File: src/rtl/decode_stage.sv
// RV32I/M instruction-decode stage: combinational decode on the input side,
// registered into a two-entry skid buffer (main + skid) feeding execute.
module decode_stage #(
  parameter int XLEN     = 32,
  parameter bit EN_MEXT  = 1'b1,
  parameter bit EN_FENCE = 1'b0
) (
  input  logic            CLK,
  input  logic            RST,
  input  logic            FLUSH,
  input  logic            IN_VALID,
  output logic            IN_READY,
  input  logic [31:0]     IN_INS,
  input  logic [XLEN-1:0] IN_PC,
  output logic            OUT_VALID,
  input  logic            OUT_READY,
  output logic [XLEN-1:0] OUT_PC,
  output logic [31:0]     OUT_INS,
  output logic [XLEN-1:0] OUT_IMM,
  output logic [2:0]      CS_TYPE,
  output logic            CS_JUMP,
  output logic            CS_JUMPR,
  output logic            CS_BRANCH,
  output logic [4:0]      CS_ALUOP,
  output logic            CS_ALUSRC1,
  output logic            CS_ALUSRC2,
  output logic            CS_MEMRD,
  output logic            CS_MEMWRT,
  output logic [2:0]      CS_MEMSZ,
  output logic            CS_M2R,
  output logic            CS_WRTSRC,
  output logic            CS_REGWRT,
  output logic            CS_ILLEGAL
);

  localparam logic [2:0] TYPE_R = 3'd0;
  localparam logic [2:0] TYPE_I = 3'd1;
  localparam logic [2:0] TYPE_S = 3'd2;
  localparam logic [2:0] TYPE_B = 3'd3;
  localparam logic [2:0] TYPE_U = 3'd4;
  localparam logic [2:0] TYPE_J = 3'd5;

  localparam logic [3:0] ALU_ADD   = 4'd0;
  localparam logic [3:0] ALU_SUB   = 4'd1;
  localparam logic [3:0] ALU_SLL   = 4'd2;
  localparam logic [3:0] ALU_SLT   = 4'd3;
  localparam logic [3:0] ALU_SLTU  = 4'd4;
  localparam logic [3:0] ALU_XOR   = 4'd5;
  localparam logic [3:0] ALU_SRL   = 4'd6;
  localparam logic [3:0] ALU_SRA   = 4'd7;
  localparam logic [3:0] ALU_OR    = 4'd8;
  localparam logic [3:0] ALU_AND   = 4'd9;
  localparam logic [3:0] ALU_PASSB = 4'd10;

  localparam logic [6:0] OP_LUI    = 7'b0110111;
  localparam logic [6:0] OP_AUIPC  = 7'b0010111;
  localparam logic [6:0] OP_JAL    = 7'b1101111;
  localparam logic [6:0] OP_JALR   = 7'b1100111;
  localparam logic [6:0] OP_BRANCH = 7'b1100011;
  localparam logic [6:0] OP_LOAD   = 7'b0000011;
  localparam logic [6:0] OP_STORE  = 7'b0100011;
  localparam logic [6:0] OP_IMM    = 7'b0010011;
  localparam logic [6:0] OP_REG    = 7'b0110011;
  localparam logic [6:0] OP_FENCE  = 7'b0001111;

  localparam logic [6:0] F7_BASE = 7'b0000000;
  localparam logic [6:0] F7_ALT  = 7'b0100000;
  localparam logic [6:0] F7_MEXT = 7'b0000001;

  typedef struct packed {
    logic [XLEN-1:0] pc;
    logic [31:0]     ins;
    logic [XLEN-1:0] imm;
    logic [2:0]      typ;
    logic            jump;
    logic            jumpr;
    logic            branch;
    logic [4:0]      aluop;
    logic            src1;
    logic            src2;
    logic            memrd;
    logic            memwrt;
    logic [2:0]      memsz;
    logic            m2r;
    logic            wrtsrc;
    logic            regwrt;
    logic            illegal;
  } bundle_t;

  function automatic logic [XLEN-1:0] sext32(input logic [31:0] v);
    logic signed [31:0] sv;
    sv = v;
    return XLEN'(sv);
  endfunction

  function automatic logic [3:0] alu_base(input logic [2:0] f3);
    case (f3)
      3'b000:  return ALU_ADD;
      3'b001:  return ALU_SLL;
      3'b010:  return ALU_SLT;
      3'b011:  return ALU_SLTU;
      3'b100:  return ALU_XOR;
      3'b101:  return ALU_SRL;
      3'b110:  return ALU_OR;
      default: return ALU_AND;
    endcase
  endfunction

  logic [6:0]      w_opcode;
  logic [2:0]      w_f3;
  logic [6:0]      w_f7;
  logic [4:0]      w_rd;
  logic [XLEN-1:0] w_imm_i;
  logic [XLEN-1:0] w_imm_s;
  logic [XLEN-1:0] w_imm_b;
  logic [XLEN-1:0] w_imm_u;
  logic [XLEN-1:0] w_imm_j;
  bundle_t         w_dec_p0;
  logic            w_accept;

  assign w_opcode = IN_INS[6:0];
  assign w_f3     = IN_INS[14:12];
  assign w_f7     = IN_INS[31:25];
  assign w_rd     = IN_INS[11:7];
  assign w_imm_i  = sext32({{20{IN_INS[31]}}, IN_INS[31:20]});
  assign w_imm_s  = sext32({{20{IN_INS[31]}}, IN_INS[31:25], IN_INS[11:7]});
  assign w_imm_b  = sext32({{19{IN_INS[31]}}, IN_INS[31], IN_INS[7], IN_INS[30:25],
                            IN_INS[11:8], 1'b0});
  assign w_imm_u  = sext32({IN_INS[31:12], 12'b0});
  assign w_imm_j  = sext32({{11{IN_INS[31]}}, IN_INS[31], IN_INS[19:12], IN_INS[20],
                            IN_INS[30:21], 1'b0});

  // Stage p0: decode of the instruction presented at the input
  always_comb begin
    bundle_t d;
    logic    ill;
    d   = '0;
    ill = 1'b0;
    case (w_opcode)
      OP_LUI: begin
        d.typ = TYPE_U; d.aluop = {1'b0, ALU_PASSB};
        d.src2 = 1'b1; d.wrtsrc = 1'b1; d.regwrt = 1'b1;
      end
      OP_AUIPC: begin
        d.typ = TYPE_U; d.aluop = {1'b0, ALU_ADD};
        d.src1 = 1'b1; d.src2 = 1'b1; d.wrtsrc = 1'b1; d.regwrt = 1'b1;
      end
      OP_JAL: begin
        d.typ = TYPE_J; d.jump = 1'b1; d.aluop = {1'b0, ALU_ADD};
        d.src1 = 1'b1; d.src2 = 1'b1; d.regwrt = 1'b1;
      end
      OP_JALR: begin
        if (w_f3 != 3'b000) ill = 1'b1;
        d.typ = TYPE_I; d.jumpr = 1'b1; d.aluop = {1'b0, ALU_ADD};
        d.src2 = 1'b1; d.regwrt = 1'b1;
      end
      OP_BRANCH: begin
        d.typ = TYPE_B; d.branch = 1'b1;
        case (w_f3)
          3'b000, 3'b001: d.aluop = {1'b0, ALU_SUB};
          3'b100, 3'b101: d.aluop = {1'b0, ALU_SLT};
          3'b110, 3'b111: d.aluop = {1'b0, ALU_SLTU};
          default:        ill = 1'b1;
        endcase
      end
      OP_LOAD: begin
        if (w_f3 == 3'b011 || w_f3 == 3'b110 || w_f3 == 3'b111) ill = 1'b1;
        d.typ = TYPE_I; d.memrd = 1'b1; d.m2r = 1'b1; d.memsz = w_f3;
        d.aluop = {1'b0, ALU_ADD}; d.src2 = 1'b1; d.wrtsrc = 1'b1; d.regwrt = 1'b1;
      end
      OP_STORE: begin
        if (w_f3[2] || w_f3 == 3'b011) ill = 1'b1;
        d.typ = TYPE_S; d.memwrt = 1'b1; d.memsz = w_f3;
        d.aluop = {1'b0, ALU_ADD}; d.src2 = 1'b1;
      end
      OP_IMM: begin
        d.typ = TYPE_I; d.src2 = 1'b1; d.wrtsrc = 1'b1; d.regwrt = 1'b1;
        d.aluop = {1'b0, alu_base(w_f3)};
        // Shift-immediates reuse imm[11:5] as a funct7 qualifier
        if (w_f3 == 3'b001 && w_f7 != F7_BASE) ill = 1'b1;
        if (w_f3 == 3'b101) begin
          if (w_f7 == F7_ALT)       d.aluop = {1'b0, ALU_SRA};
          else if (w_f7 != F7_BASE) ill = 1'b1;
        end
      end
      OP_REG: begin
        d.typ = TYPE_R; d.wrtsrc = 1'b1; d.regwrt = 1'b1;
        if (w_f7 == F7_BASE) begin
          d.aluop = {1'b0, alu_base(w_f3)};
        end else if (w_f7 == F7_ALT) begin
          if (w_f3 == 3'b000)      d.aluop = {1'b0, ALU_SUB};
          else if (w_f3 == 3'b101) d.aluop = {1'b0, ALU_SRA};
          else                     ill = 1'b1;
        end else if (w_f7 == F7_MEXT && EN_MEXT) begin
          d.aluop = {2'b10, w_f3};
        end else begin
          ill = 1'b1;
        end
      end
      OP_FENCE: begin
        if (!EN_FENCE) ill = 1'b1;
      end
      default: ill = 1'b1;
    endcase

    case (d.typ)
      TYPE_I:  d.imm = w_imm_i;
      TYPE_S:  d.imm = w_imm_s;
      TYPE_B:  d.imm = w_imm_b;
      TYPE_U:  d.imm = w_imm_u;
      TYPE_J:  d.imm = w_imm_j;
      default: d.imm = '0;
    endcase
    d.regwrt = d.regwrt & (w_rd != 5'd0);

    if (ill) begin
      d         = '0;
      d.illegal = 1'b1;
    end
    d.pc     = IN_PC;
    d.ins    = IN_INS;
    w_dec_p0 = d;
  end

  bundle_t r_main_p1;
  bundle_t r_skid_p1;
  logic    r_vld_p1;
  logic    r_skid_vld_p1;

  assign IN_READY = !r_skid_vld_p1 && !RST;
  assign w_accept = IN_VALID && IN_READY;

  // Stage p1: main/skid registers; main always drives the outputs
  always_ff @(posedge CLK) begin
    if (RST) begin
      r_vld_p1      <= 1'b0;
      r_skid_vld_p1 <= 1'b0;
      r_main_p1     <= '0;
    end else if (FLUSH) begin
      r_vld_p1      <= 1'b0;
      r_skid_vld_p1 <= 1'b0;
    end else if (!r_vld_p1 || OUT_READY) begin
      if (r_skid_vld_p1) begin
        r_main_p1     <= r_skid_p1;
        r_vld_p1      <= 1'b1;
        r_skid_vld_p1 <= w_accept;
        if (w_accept) r_skid_p1 <= w_dec_p0;
      end else begin
        r_vld_p1 <= w_accept;
        if (w_accept) r_main_p1 <= w_dec_p0;
      end
    end else if (w_accept) begin
      r_skid_p1     <= w_dec_p0;
      r_skid_vld_p1 <= 1'b1;
    end
  end

  assign OUT_VALID  = r_vld_p1;
  assign OUT_PC     = r_main_p1.pc;
  assign OUT_INS    = r_main_p1.ins;
  assign OUT_IMM    = r_main_p1.imm;
  assign CS_TYPE    = r_main_p1.typ;
  assign CS_JUMP    = r_main_p1.jump;
  assign CS_JUMPR   = r_main_p1.jumpr;
  assign CS_BRANCH  = r_main_p1.branch;
  assign CS_ALUOP   = r_main_p1.aluop;
  assign CS_ALUSRC1 = r_main_p1.src1;
  assign CS_ALUSRC2 = r_main_p1.src2;
  assign CS_MEMRD   = r_main_p1.memrd;
  assign CS_MEMWRT  = r_main_p1.memwrt;
  assign CS_MEMSZ   = r_main_p1.memsz;
  assign CS_M2R     = r_main_p1.m2r;
  assign CS_WRTSRC  = r_main_p1.wrtsrc;
  assign CS_REGWRT  = r_main_p1.regwrt;
  assign CS_ILLEGAL = r_main_p1.illegal;

endmodule
File: config.mk
export PLATFORM = ihp-sg13g2
export DESIGN_NAME = decode_stage
export DESIGN_NICKNAME = d
export VERILOG_FILES = /design/src/rtl/decode_stage.sv
export SDC_FILE = /design/constraint.sdc
export NUM_CORES = 1
export LEC_CHECK = 0
export ABC_AREA = 1
export BUFFER_PORTS_ARGS = -buffer_cell sg13g2_buf_2
export CAP_MARGIN = 20
export CELL_PAD_IN_SITES_DETAIL_PLACEMENT = 1
export CELL_PAD_IN_SITES_GLOBAL_PLACEMENT = 1
export CORE_AREA = 30 30 245 248
export CTS_BUF_LIST = sg13g2_buf_8
export DETAILED_ROUTE_END_ITERATION = 12
export DIE_AREA = 0 0 275 278
export PLACE_DENSITY = 0.82
export REMOVE_ABC_BUFFERS = 1
export SLEW_MARGIN = 20
export SYNTH_ARGS = -nofsm -noshare
export SYNTH_HDL_FRONTEND = slang
export SYNTH_SLANG_ARGS = --single-unit
File: constraint.sdc
create_clock -name CLK -period 1.7 [get_ports CLK]
set_input_delay 0.085 -clock CLK [delete_from_list [all_inputs] [get_ports CLK]]
set_output_delay 0.085 -clock CLK [all_outputs]
set_load 0.02 [all_outputs]
Word level (Yosys, flattened, before mapping)
Cells that the tools add are included.
Word-level totals
  register bits: 238
  input port bits: 69
  output and inout bits: 120
  logic and storage cells: 141
Operators by class
  equal/unequal tests: 24
  multiplexer cells: 46
  bitwise logic cells: 3
  reductions and logical operators: 32
Operators by type and width (number)
  two-way mux 118 bit: 5
  case mux 32 bit (5 select lines): 1
  two-way mux 54 bit: 1
  equality test 7 x 6 -> 1 bit, second input constant: 4
  case mux 4 bit (7 select lines): 1
  two-way mux 1 bit: 26
  equality test 7 bit, second input constant: 3
  case mux 5 bit (4 select lines): 1
  equality test 3 bit, second input constant: 6
  two-way mux 5 bit: 3
  case mux 3 bit (5 select lines): 1
  equality test 7 x 5 -> 1 bit, second input constant: 2
  OR reduction 2 bit: 7
  OR reduction 7 bit: 2
  equality test 3 x 2 -> 1 bit, second input constant: 4
  two-way mux 3 bit: 3
  case mux 3 bit (3 select lines): 1
  two-way mux 4 bit: 2
  equality test 7 x 1 -> 1 bit, second input constant: 1
  equality test 7 x 2 -> 1 bit, second input constant: 1
  zero test 7 bit: 1
  case mux 1 bit (7 select lines): 1
  nonzero test 7 bit: 1
  equality test 3 x 1 -> 1 bit, second input constant: 2
  14 further kinds: 25

Depth between registers and ports, before layout
Gate-level depths: netlist of run 1.
  word-level depth: 11
  gate-level depth with buffers: 17
  depth with buffers taken out: 14

Least setup slack after synthesis of run 1
Ideal clock, no wire load.
  kind: reg2reg
  start point: register r_skid_vld_p1
  end point: register r_main_p1 (netlist bit OUT_IMM[17])
  library setup time: 0.127 ns
  data arrival time: 1.253 ns
  required time: 1.573 ns
  path slack: 0.319 ns
  cell stages (with the launch flop): 12
  buffers on the path: 4
  clock period less this slack: 1.381 ns
  cell sequence: dfrbpq_1 -> buf_2 -> nor2_1 -> and2_1 -> nor2_1 -> nor2_1 -> buf_1 -> buf_2 -> buf_1 -> o21ai_1 -> nand2b_2 -> a21oi_2
On the way
  word-level cells in the longest chain between the ends: 5
  elaborated cells on any way between the ends: 6
  those cells by class: 1 x mux; 5 x reduce/logical
RTL lines
  start, declared: RTL line 228  | logic r_skid_vld_p1;
  start signal, assigned: RTL line 246  | r_skid_vld_p1 <= w_accept;
  zero test 1 bit: RTL line 230  | assign IN_READY = !r_skid_vld_p1 && !RST;
  logical AND 1 bit: RTL line 230
  via IN_READY: RTL line 12  | output logic IN_READY,
  logical AND 1 bit: RTL line 231  | assign w_accept = IN_VALID && IN_READY;
  nonzero test 2 bit (no line)
  AND reduction 3 bit (no line)
  end signal, assigned: RTL line 244  | r_main_p1 <= r_skid_p1;
  end signal, assigned: RTL line 250  | if (w_accept) r_main_p1 <= w_dec_p0;
  end, declared: RTL line 225  | bundle_t r_main_p1;
The timed path passes the listed nets, and every way through them passes these cells.
A chain may end at the register's enable or synchronous reset.

Final worst setup path of run 1
  start point: register r_skid_vld_p1
  end point: register r_main_p1 (netlist bit OUT_IMM[16])
On the way
  word-level cells in the longest chain between the ends: 5
  elaborated cells on any way between the ends: 6
  those cells by class: 1 x mux; 5 x reduce/logical
RTL lines (RTL line)
  zero test 1 bit: 230
  logical AND 1 bit: 230
  logical AND 1 bit: 231
  nonzero test 2 bit (no line)
  AND reduction 3 bit (no line)
Several ways; a longest one is shown, not always the timed one.

==> reports/metrics.yaml, run 1 <==
pwr:
  p_leak_nw: 1180
  peakVddDrop_mv: 11.3
  power_density_mw_per_mm2: 461
synth:
  ys_seq_elements: 236
  syn_inst: 1347
  avgSynthCellArea_um2: 15.5
  yosysUniqueCellTypes: 31
  yosysWarnings: 1
  ys_seq_area_frac: 0.553
  synth_area_mm2: 0.0209
clock_tree:
  cts-root-buf: "buf_8"
  hold_buffers: 31
  clockBufferDepth: 3
  cts_inserted_buffers: 39
  htreeDepth: 3
  tritoncts: "done"
  clk_latency_ns: 0.28
  path_clk_slew_ns: 0.03
  cts_resized: 0
  numClockSinks: 236
  postCtsSetupBuffers: 0
timing:
  relSlewSlack: 0.885
  setup_viol: 0
  tightest_slew_ns: 0.287
  drv_fanout: 0
  final.min_clock_period_ns: 1.47
  whs_ns: 0.0191
  fin_crit_sh: 0.865
  finalClockSkew_ns: 0.00688
  hold_viol_final: 0
  rsz0062_at_grt: "no"
  fmax_ghz: 0.680
  maxSlewViolCount: 0
critical_path:
  worst-r2r-setup-slack_ns: 0.23
  end_kind: "register"
  worst_setup_path_start_kind: "register"
  worstSetupPathType: "register to register"
  required_ns: 1.85
  arrival_ns: 1.62
  r2r_cells: 9
  critPathMaxFanout: 8
floorplan:
  die_y_um: 278
  io_pins: 189
  fp-row-count: 57
  die_w_um: 275
  coreArea_mm2: 0.0462
  tapcell.inserted: 0
  start_util: 0.453
  die-area_mm2: 0.0765
grt:
  grt_max_degree: 9
  antenna_found_initial: 0
  grt_pass1_vias: 11200
  grt_usage: 0.0881
  gr-total-overflow: 0
  grt_pass1_wl_um: 79200
min_path:
  hp-class: "primary input to register"
  whs_path_depth: 3
run:
  maxCapViolCount: 0
routing:
  drc: 0
  via_count: 10500
  ant_nets: 0
  wire_per_inst_um: 27.1
  wirelength_um: 52200
  drt-initial-drc-count: 467
  drt_pass1_iterations: 4
  via_per_inst: 5.44
cells_and_area:
  synthToLayoutAreaGrowth_pct: 26.7
  fill_cells: 3225
  nNetsFinal: 1991
  n_antenna_cell: 0
  stdcell_count: 1923
  postLayoutCellArea_mm2: 0.0265
  layout-drive-gt1-share: 0.172
placement:
  place_congestion: 0.528
  port_buffers: 188
  dpl.hpwl_um: 41800
  place_area_mm2: 0.0250
  place_inst: 1848
outcome:
  status: "finished clean"
-- cells by family (layout without fill, tap and decap cells) --
family,count (synthesis),count (layout),synth area share
other,1,236,0.000347
AO/OA/AOI/OAI,452,452,0.202
multiplexers,3,3,0.00260
flip-flops,236,236,0.553
AND/OR/NAND/NOR,461,461,0.177
buffers and inverters,194,535,0.0656
-- cell type report --
type / instances / area (um^2) / area share
repair buffers: 404 / 3770 / 0.142
inverters: 89 / 499 / 0.0188
clock inverters: 1 / 10.9 / 0.000411
multi-input cells: 916 / 7980 / 0.301
clock buffers: 41 / 967 / 0.0365
tie cells: 236 / 1710 / 0.0646
flip-flops and latches: 236 / 11600 / 0.436
-- worst paths after layout --
| path | start | to |
|---|---|---|
| setup / recovery | r_skid_vld_p1$_SDFFE_PP0P_ | OUT_IMM[16]$_SDFFE_PP0P_ |
| hold / removal | IN_PC[5] | r_skid_p1[91]$_DFFE_PP_ |
| setup reg to reg | r_skid_vld_p1$_SDFFE_PP0P_ | OUT_IMM[16]$_SDFFE_PP0P_ |
| hold reg to reg | r_skid_p1[78]$_DFFE_PP_ | r_skid_p1[78]$_DFFE_PP_ |
-- registers in the layout (all words and copies together), names as in the netlist, 3 cells and up --
signal     flops
OUT_PC        32
OUT_IMM       32
OUT_INS       32
CS_MEMSZ       3
CS_ALUOP       5
r_skid_p1    117
CS_TYPE        3
-- critical path, stage by stage (launching register included) --
cell	delay (ns)
dfrbpq_1	0.20
nor2_1	0.06
and2_1	0.08
nor2_1	0.11
nor2_1	0.10
inv_1	0.18
buf_2	0.20
buf_1	0.21
nand2_1	0.12
a21oi_2	0.08
-- cell usage after synthesis --
cell type | number | area, um^2
nor2b_1 | 2 | 18.1
a22oi_1 | 2 | 21.7
and3_1 | 1 | 12.7
a21o_1 | 8 | 102
buf_2 | 9 | 81.6
nand3_1 | 34 | 308
nand2b_1 | 31 | 281
nand3b_1 | 1 | 12.7
nor2_1 | 155 | 1120
nand2_2 | 15 | 163
inv_4 | 1 | 10.9
nor2b_2 | 1 | 12.7
buf_8 | 4 | 94.3
a221oi_1 | 1 | 14.5
a21oi_1 | 238 | 2160
mux2_1 | 3 | 54.4
nand4_1 | 2 | 21.8
nor3_1 | 7 | 63.5
buf_1 | 88 | 639
a21oi_2 | 15 | 218
dfrbpq_1 | 236 | 11600
tiehi | 1 | 7.26
buf_4 | 4 | 58.1
nand2b_2 | 10 | 145
nand2_1 | 182 | 1320
inv_1 | 83 | 452
and2_1 | 5 | 45.4
nor3_2 | 2 | 32.7
o21ai_1 | 188 | 1710
inv_2 | 5 | 36.3
nor2_2 | 13 | 142
-- per-stage QoR --
stage / util / setup slack [ns] / total power, mW / TNS, ns
finish: 0.573 / 0.229 / 12.2 / 0
global route: 0.573 / 0.113 / 12.6 / 0
CTS: 0.573 / 0.216 / 12.2 / 0
detailed placement: 0.541 / 0.00253 / 8.98 / 0
global placement: 0.541 / 0.110 / 8.93 / 0
floorplan: - / -6.19 / 8.65 / -946.02
-- placed cells by master (no fill, tap or decap), types with 3 or more instances in the layout --
master	synthesis	layout
nand2b_2	10	10
tiehi	1	236
dfrbpq_1	236	236
nand3_1	34	34
a21oi_1	238	238
nor2_2	13	13
a21o_1	8	8
a21oi_2	15	15
o21ai_1	188	188
nor3_1	7	7
nor2_1	155	155
buf_2	9	215
nand2_2	15	15
nand2b_1	31	31
buf_8	4	49
inv_2	5	5
mux2_1	3	3
buf_1	88	145
buf_4	4	3
dlygate4sd3_1	0	33
and2_1	5	5
nand2_1	182	182
inv_1	83	83
-- routing by layer --
layer   vias up  track usage  wire length [um]
Metal5        -            0                 0
Metal1     5561            -                 -
Metal4        0     0.000959               863
Metal2     4791        0.229             29600
Metal3      101        0.133             21700
-- power by group --
part / switching [mW] / internal, mW
logic: 0.501 / 0.321
clock network: 1.46 / 1.79
registers: 0.128 / 8.01
total: 2.09 / 10.1
(Power assumes the default switching activity.)
==> inputs of run 2 (changes only) <==
==> constraint.sdc (replaced) <==
create_clock -name CLK -period 1.7 [get_ports CLK]
set_input_delay 0.255 -clock CLK [delete_from_list [all_inputs] [get_ports CLK]]
set_output_delay 0.255 -clock CLK [all_outputs]
set_load 0.02 [all_outputs]
==> run 2 against run 1 <==
Effect of this change: sequential power barely moved; non-clock buffer count fell by 24; maximum frequency barely moved; sequential share of layout area rose by 0.43 points; cell area fell by 0.99%; cell count fell by 1.2%; combinational power fell by 2.9%; highest routed layer unchanged.
==> reports/metrics.yaml, run 2 (same netlist as run 1, synthesis figures left out) <==
routing:
  wl_metal3_um: 21700  # about the same
  via_per_inst: 5.45  # was 5.44
  drt-initial-drc-count: 387  # was 467
  wl_metal4_um: 513  # was 863 um
  ant_nets: 0  # unchanged
  via_count: 10400  # was 10500
  drc: 0  # unchanged
  wirelength_um: 51300  # was 52200 um
  metal2_length_um: 29100  # was 29600 um
  drt_pass1_iterations: 4  # unchanged
  wire_per_inst_um: 27.0  # was 27.1 um
timing:
  finalClockSkew_ns: 0.0111  # was 0.00688 ns
  maxSlewViolCount: 0  # unchanged
  tns_ns: 0  # unchanged
  setup_viol: 0  # unchanged
  drv_fanout: 0  # unchanged
  relSlewSlack: 0.882  # was 0.885
  hold_viol_final: 0  # unchanged
  final.min_clock_period_ns: 1.47  # about the same
  tightest_slew_ns: 0.296  # was 0.287 ns
  fin_crit_sh: 0.865  # about the same
  rsz0062_at_grt: "no"  # unchanged
  fmax_ghz: 0.680  # about the same
clock_tree:
  path_clk_slew_ns: 0.03  # about the same
  clockBufferDepth: 3  # unchanged
  clk_latency_ns: 0.29  # was 0.28 ns
  cts_inserted_buffers: 39  # unchanged
  postCtsSetupBuffers: 0  # unchanged
  tritoncts: "done"  # unchanged
  cts-root-buf: "buf_8"  # unchanged
  numClockSinks: 236  # unchanged
  htreeDepth: 3  # unchanged
floorplan:
  die_y_um: 278  # unchanged
  die-area_mm2: 0.0765  # unchanged
  io_pins: 189  # unchanged
  tapcell.inserted: 0  # unchanged
  coreArea_mm2: 0.0462  # unchanged
  start_util: 0.453  # unchanged
  die_w_um: 275  # unchanged
  fp-row-count: 57  # unchanged
run:
  maxCapViolCount: 0  # unchanged
pwr:
  peakVddDrop_mv: 6.43  # was 11.3 mV
  power_density_mw_per_mm2: 466  # was 461 mW/mm^2
  seq_power_share: 0.666  # was 0.667
  p_comb_frac: 0.065  # was 0.067
  switchingPower_mw: 2.08  # was 2.09 mW
  p_clk_frac: 0.269  # was 0.266
  internal_power_mw: 10.1  # about the same
  p_leak_nw: 1200  # was 1180 nW
  p_sw_frac: 0.171  # about the same
grt:
  grt_pass1_wl_um: 77900  # was 79200 um
  grt_pass1_vias: 11100  # was 11200
  grt_max_degree: 9  # unchanged
  antenna_found_initial: 0  # unchanged
  grt_usage: 0.0868  # was 0.0881
  gr-total-overflow: 0  # unchanged
critical_path:
  worst_setup_path_start_kind: "register"  # unchanged
  reg2reg_from: "r_skid_vld_p1$_SDFFE_PP0P_"  # unchanged
  worst-r2r-setup-slack_ns: 0.23  # about the same
  required_ns: 1.86  # was 1.85 ns
  arrival_ns: 1.63  # was 1.62 ns
  r2r_cells: 8  # was 9
  cp_cell_sequence: "buf_2 > buf_1 > buf_1 > buf_1 > buf_1 > nor2_1 > a21oi_1 > a21oi_1"  # was nor2_1 > and2_1 > nor2_1 > nor2_1 > inv_1 > buf_2 > buf_1 > nand2_1 > a21oi_2
  cp_common_cell: "buf_1"  # was nor2_1
  crit_family: "buffers and inverters"  # unchanged
  max_stage_delay_ns: 0.23  # was 0.21 ns
  end_kind: "register"  # unchanged
  worstSetupPathType: "register to register"  # unchanged
  slowest_stage: "dfrbpq_1"  # was buf_1
  rr_endpoint: "OUT_INS[14]$_SDFFE_PP0P_"  # was OUT_IMM[16]$_SDFFE_PP0P_
  critPathMaxFanout: 8  # unchanged
  startpoint: "r_skid_vld_p1$_SDFFE_PP0P_"  # unchanged
  worst-path-buf-inv: 5  # was 3
placement:
  place_congestion: 0.528  # about the same
  dpl.hpwl_um: 41700  # was 41800 um
  port_buffers: 188  # unchanged
  place_area_mm2: 0.0252  # was 0.0250 mm^2
outcome:
  status: "finished clean"  # unchanged
cells_and_area:
  n_antenna_cell: 0  # unchanged
  layout-drive-gt1-share: 0.184  # was 0.172
  final_cell_mix: "a21oi_1, dfrbpq_1, tiehi"  # unchanged
  top_register: "r_skid_p1"  # unchanged
  largest_reg_flops: 117  # unchanged
  nNetsFinal: 1967  # was 1991
  synthToLayoutAreaGrowth_pct: 25.4  # was 26.7%
  postLayoutCellArea_mm2: 0.0262  # was 0.0265 mm^2
  layout_commonest_cell: "a21oi_1"  # unchanged
  fill_cells: 3251  # was 3225
min_path:
  hp-class: "primary input to register"  # unchanged
  hold_end: "r_skid_p1[89]$_DFFE_PP_"  # was r_skid_p1[91]$_DFFE_PP_
  whs_path_depth: 3  # unchanged
  hp-start: "IN_PC[3]"  # was IN_PC[5]
==> run 2: worst max path at each step <==
stage / endpoint / slack (ns) / cells past startpoint
after global placement: OUT_IMM[2]$_SDFFE_PP0P_ / 0.01 / 15
after floorplan: CS_TYPE[0]$_SDFFE_PP0P_ / -6.19 / 8
final: OUT_INS[14]$_SDFFE_PP0P_ / 0.23 / 8
after global routing: OUT_INS[12]$_SDFFE_PP0P_ / 0.04 / 8
after detailed placement: OUT_IMM[12]$_SDFFE_PP0P_ / -0.06 / 15
after CTS: OUT_IMM[26]$_SDFFE_PP0P_ / 0.12 / 9
==> run 2: what timing repair did <==
item	in CTS	in global routing
hold buffers	0	0
setup endpoints to repair	0	12
gates resized for setup	0	1
hold endpoints to repair	0	0
==> run 2: through the flow <==
step	setup WS [ns]	std cells	hold slack [ns]	utilization	power, mW
global route	0.0432	1900	0.134	0.568	12.6
finish	0.229	1900	0.166	0.568	12.2
CTS	0.122	1900	0.143	0.568	12.3
detailed placement	-0.0559	1857	0.284	0.546	9.00
global placement	0.0125	1857	0.278	0.546	8.96
floorplan	-6.19	1477	0.269	-	8.65
==> run 2: cell type report <==
cell class,count,area [um^2],share of cell area
multi-input cells,916,7980,0.304
clock buffers,42,991,0.0377
flip-flops and latches,236,11600,0.441
repair buffers,380,3490,0.133
tie cells,236,1710,0.0653
inverters,89,499,0.0190
clock inverters,1,5.44,0.000207
==> run 2: metal layers <==
| metal | global-route usage | vias up | part of all wire |
|---|---|---|---|
| Metal5 | 0 | - | 0 |
| Metal3 | 0.132 | 88 | 0.42 |
| Metal4 | 0 | 0 | 0.010 |
| Metal1 | - | 5518 | - |
| Metal2 | 0.225 | 4747 | 0.57 |
==> run 2: power groups by stage <==
stage	Clock [mW]	Combinational, mW	Sequential (mW)
2_1_floorplan	0	0.423	8.23
3_3_place_gp	0	0.757	8.20
3_5_place_dp	0	0.789	8.21
4_1_cts	3.32	0.795	8.14
5_1_grt	3.52	0.900	8.16
6_report	3.28	0.798	8.14
==> run 2: worst reg2reg max path, delay by kind of cell (launching register included) <==
kind,cells,stage delay [ns]
AOI/OAI and AO/OA,2,0.16
and+or+nand+nor,1,0.08
buffers and inverters,5,0.89
DFF,1,0.23
==> inputs of run 3 (changes only) <==
--- a/config.mk
+++ b/config.mk
@@ -10,11 +10,11 @@
 export CAP_MARGIN = 20
 export CELL_PAD_IN_SITES_DETAIL_PLACEMENT = 1
 export CELL_PAD_IN_SITES_GLOBAL_PLACEMENT = 1
-export CORE_AREA = 30 30 245 248
-export CTS_BUF_LIST = sg13g2_buf_8
+export CORE_AREA = 30 30 247 250
+export CTS_BUF_LIST = sg13g2_buf_4 sg13g2_buf_8 sg13g2_buf_16
 export DETAILED_ROUTE_END_ITERATION = 12
-export DIE_AREA = 0 0 275 278
-export PLACE_DENSITY = 0.82
+export DIE_AREA = 0 0 277 280
+export PLACE_DENSITY = 0.8
 export REMOVE_ABC_BUFFERS = 1
 export SLEW_MARGIN = 20
 export SYNTH_ARGS = -nofsm -noshare
==> run 3 against run 2 <==
Effect of this change: maximum frequency is 0.60% lower; clock skew decreased by 0.0036 ns; first-iteration DRC count up 6.2%; routed wire length up 2.3%; setup slack worse by 0.0089 ns; cell area rose by 2.8%; largest power group unchanged; power up 13%; count of clock-buffer cells in the layout is 1 lower; cell count is 0.84% higher; die area increased by 1.5%; highest routed layer unchanged; combinational power decreased by 1%.
==> reports/metrics.yaml, run 3 (same netlist as run 1, synthesis figures left out) <==
cells_and_area:
  postLayoutCellArea_mm2: 0.0270  # was 0.0262 mm^2
  multi_input_area_mm2: 0.00798  # about the same
  synthToLayoutAreaGrowth_pct: 28.9  # was 25.4%
  layout_commonest_cell: "a21oi_1"  # unchanged
  regArea_mm2: 0.0116  # unchanged
  nNetsFinal: 1984  # was 1967
  top_register: "r_skid_p1"  # unchanged
  largest_reg_flops: 117  # unchanged
  finish.utilization: 0.568  # about the same
  n_antenna_cell: 0  # unchanged
  final_cell_mix: "a21oi_1, dfrbpq_1, tiehi"  # unchanged
  stdcell_count: 1916  # was 1900
  fill_cells: 3286  # was 3251
  layout-drive-gt1-share: 0.176  # was 0.184
floorplan:
  die-area_mm2: 0.0776  # was 0.0765 mm^2
  fp-row-count: 58  # was 57
  io_pins: 189  # unchanged
  coreArea_mm2: 0.0475  # was 0.0462 mm^2
  die_y_um: 280  # was 278 um
  start_util: 0.441  # was 0.453
  tapcell.inserted: 0  # unchanged
  die_w_um: 277  # was 275 um
placement:
  port_buffers: 188  # unchanged
  place_congestion: 0.528  # about the same
  place_area_mm2: 0.0253  # was 0.0252 mm^2
  dpl.hpwl_um: 41800  # was 41700 um
  dpl_worst_slack_ns: -0.0639  # was -0.0559 ns
  place_inst: 1874  # was 1857
timing:
  setup_viol: 0  # unchanged
  whs_ns: 0.159  # was 0.166 ns
  fin_crit_sh: 0.871  # was 0.865
  worst_slack_ns: 0.220  # was 0.229 ns
  tightest_slew_ns: 0.279  # was 0.296 ns
  rsz0062_at_grt: "no"  # unchanged
  final.min_clock_period_ns: 1.48  # was 1.47 ns
  finalClockSkew_ns: 0.00752  # was 0.0111 ns
  fmax_ghz: 0.676  # was 0.680 GHz
  maxSlewViolCount: 0  # unchanged
  relSlewSlack: 0.889  # was 0.882
  hold_viol_final: 0  # unchanged
  tns_ns: 0  # unchanged
  drv_fanout: 0  # unchanged
pwr:
  peakVddDrop_mv: 6.80  # was 6.43 mV
  power_density_mw_per_mm2: 511  # was 466 mW/mm^2
  p_leak_nw: 1240  # was 1200 nW
  power.total_mw: 13.8  # was 12.2 mW
outcome:
  status: "finished clean"  # unchanged
critical_path:
  worstSetupPathType: "register to register"  # unchanged
  required_ns: 1.87  # was 1.86 ns
  reg2reg_from: "r_skid_vld_p1$_SDFFE_PP0P_"  # unchanged
  slowest_stage: "buf_4"  # was dfrbpq_1
  r2r_cells: 9  # was 8
  worst_setup_path_start_kind: "register"  # unchanged
  max_stage_delay_ns: 0.19  # was 0.23 ns
  startpoint: "r_skid_vld_p1$_SDFFE_PP0P_"  # unchanged
  arrival_ns: 1.65  # was 1.63 ns
  critPathMaxFanout: 8  # unchanged
  worst-path-stages: 9  # was 8
  end_kind: "register"  # unchanged
  worst-path-buf-inv: 5  # unchanged
  cp_cell_sequence: "buf_2 > nor2_1 > nor2_1 > buf_2 > inv_1 > buf_4 > buf_1 > nand2_1 > a21oi_1"  # was buf_2 > buf_1 > buf_1 > buf_1 > buf_1 > nor2_1 > a21oi_1 > a21oi_1
  crit_family: "buffers and inverters"  # unchanged
clock_tree:
  cts-root-buf: "buf_8"  # unchanged
  clk_latency_ns: 0.29  # about the same
  numClockSinks: 236  # unchanged
  htreeDepth: 3  # unchanged
  tritoncts: "done"  # unchanged
  path_clk_slew_ns: 0.03  # about the same
  cts_inserted_buffers: 39  # unchanged
  clockBufferDepth: 3  # unchanged
  hold_buffers: 0  # unchanged
grt:
  grt_max_degree: 9  # unchanged
  grt_pass1_wl_um: 79500  # was 77900 um
  grt_pass1_vias: 11100  # about the same
  antenna_found_initial: 0  # unchanged
  grt_usage: 0.0879  # was 0.0868
  gr-total-overflow: 0  # unchanged
routing:
  drc: 0  # unchanged
  ant_nets: 0  # unchanged
  wirelength_um: 52500  # was 51300 um
  via_per_inst: 5.42  # was 5.45
  drt-initial-drc-count: 411  # was 387
  drt_pass1_iterations: 4  # unchanged
  via_count: 10400  # about the same
  wire_per_inst_um: 27.4  # was 27.0 um
run:
  maxCapViolCount: 0  # unchanged
min_path:
  hp-start: "IN_PC[13]"  # was IN_PC[3]
  hp-class: "primary input to register"  # unchanged
  whs_path_depth: 3  # unchanged
run 3: metal layers:
| metal | track usage | up-vias | wire length [um] |
|---|---|---|---|
| Metal4 | 0.000899 | 0 | 712 |
| Metal3 | 0.134 | 101 | 22100 |
| Metal2 | 0.228 | 4744 | 29700 |
| Metal1 | - | 5543 | - |
| Metal5 | 0 | - | 0 |
run 3: power breakdown:
group          total [mW]  internal, mW  switching [mW]
clock network        4.82          3.12            1.70
registers            8.16          8.03           0.131
logic               0.790         0.291           0.498
run 3: cell type report:
cell class,count,area share
Sequential cell,236,0.429
Inverter,89,0.0185
Timing Repair Buffer,397,0.131
Tie cell,236,0.0635
Multi-Input combinational cell,916,0.296
Clock inverter,1,0.000404
Clock buffer,41,0.0617
run 3: path summary, 6_finish.rpt:
| path | to | slack [ns] |
|---|---|---|
| setup / recovery | CS_MEMSZ[1]$_SDFFE_PP0P_ | 0.22 |
| hold / removal | r_skid_p1[99]$_DFFE_PP_ | 0.16 |
| setup reg to reg | CS_MEMSZ[1]$_SDFFE_PP0P_ | 0.22 |
| hold reg to reg | r_skid_p1[88]$_DFFE_PP_ | 0.29 |
run 3: worst min-delay path: stages:
cell	delay (ns)
buf_2	0.06
inv_1	0.04
o21ai_1	0.06
run 3: what timing repair did:
item,CTS,global route
gates resized for setup,0,3
endpoints found under the setup margin,0,20
setup buffers,0,0
hold endpoints to repair,0,0
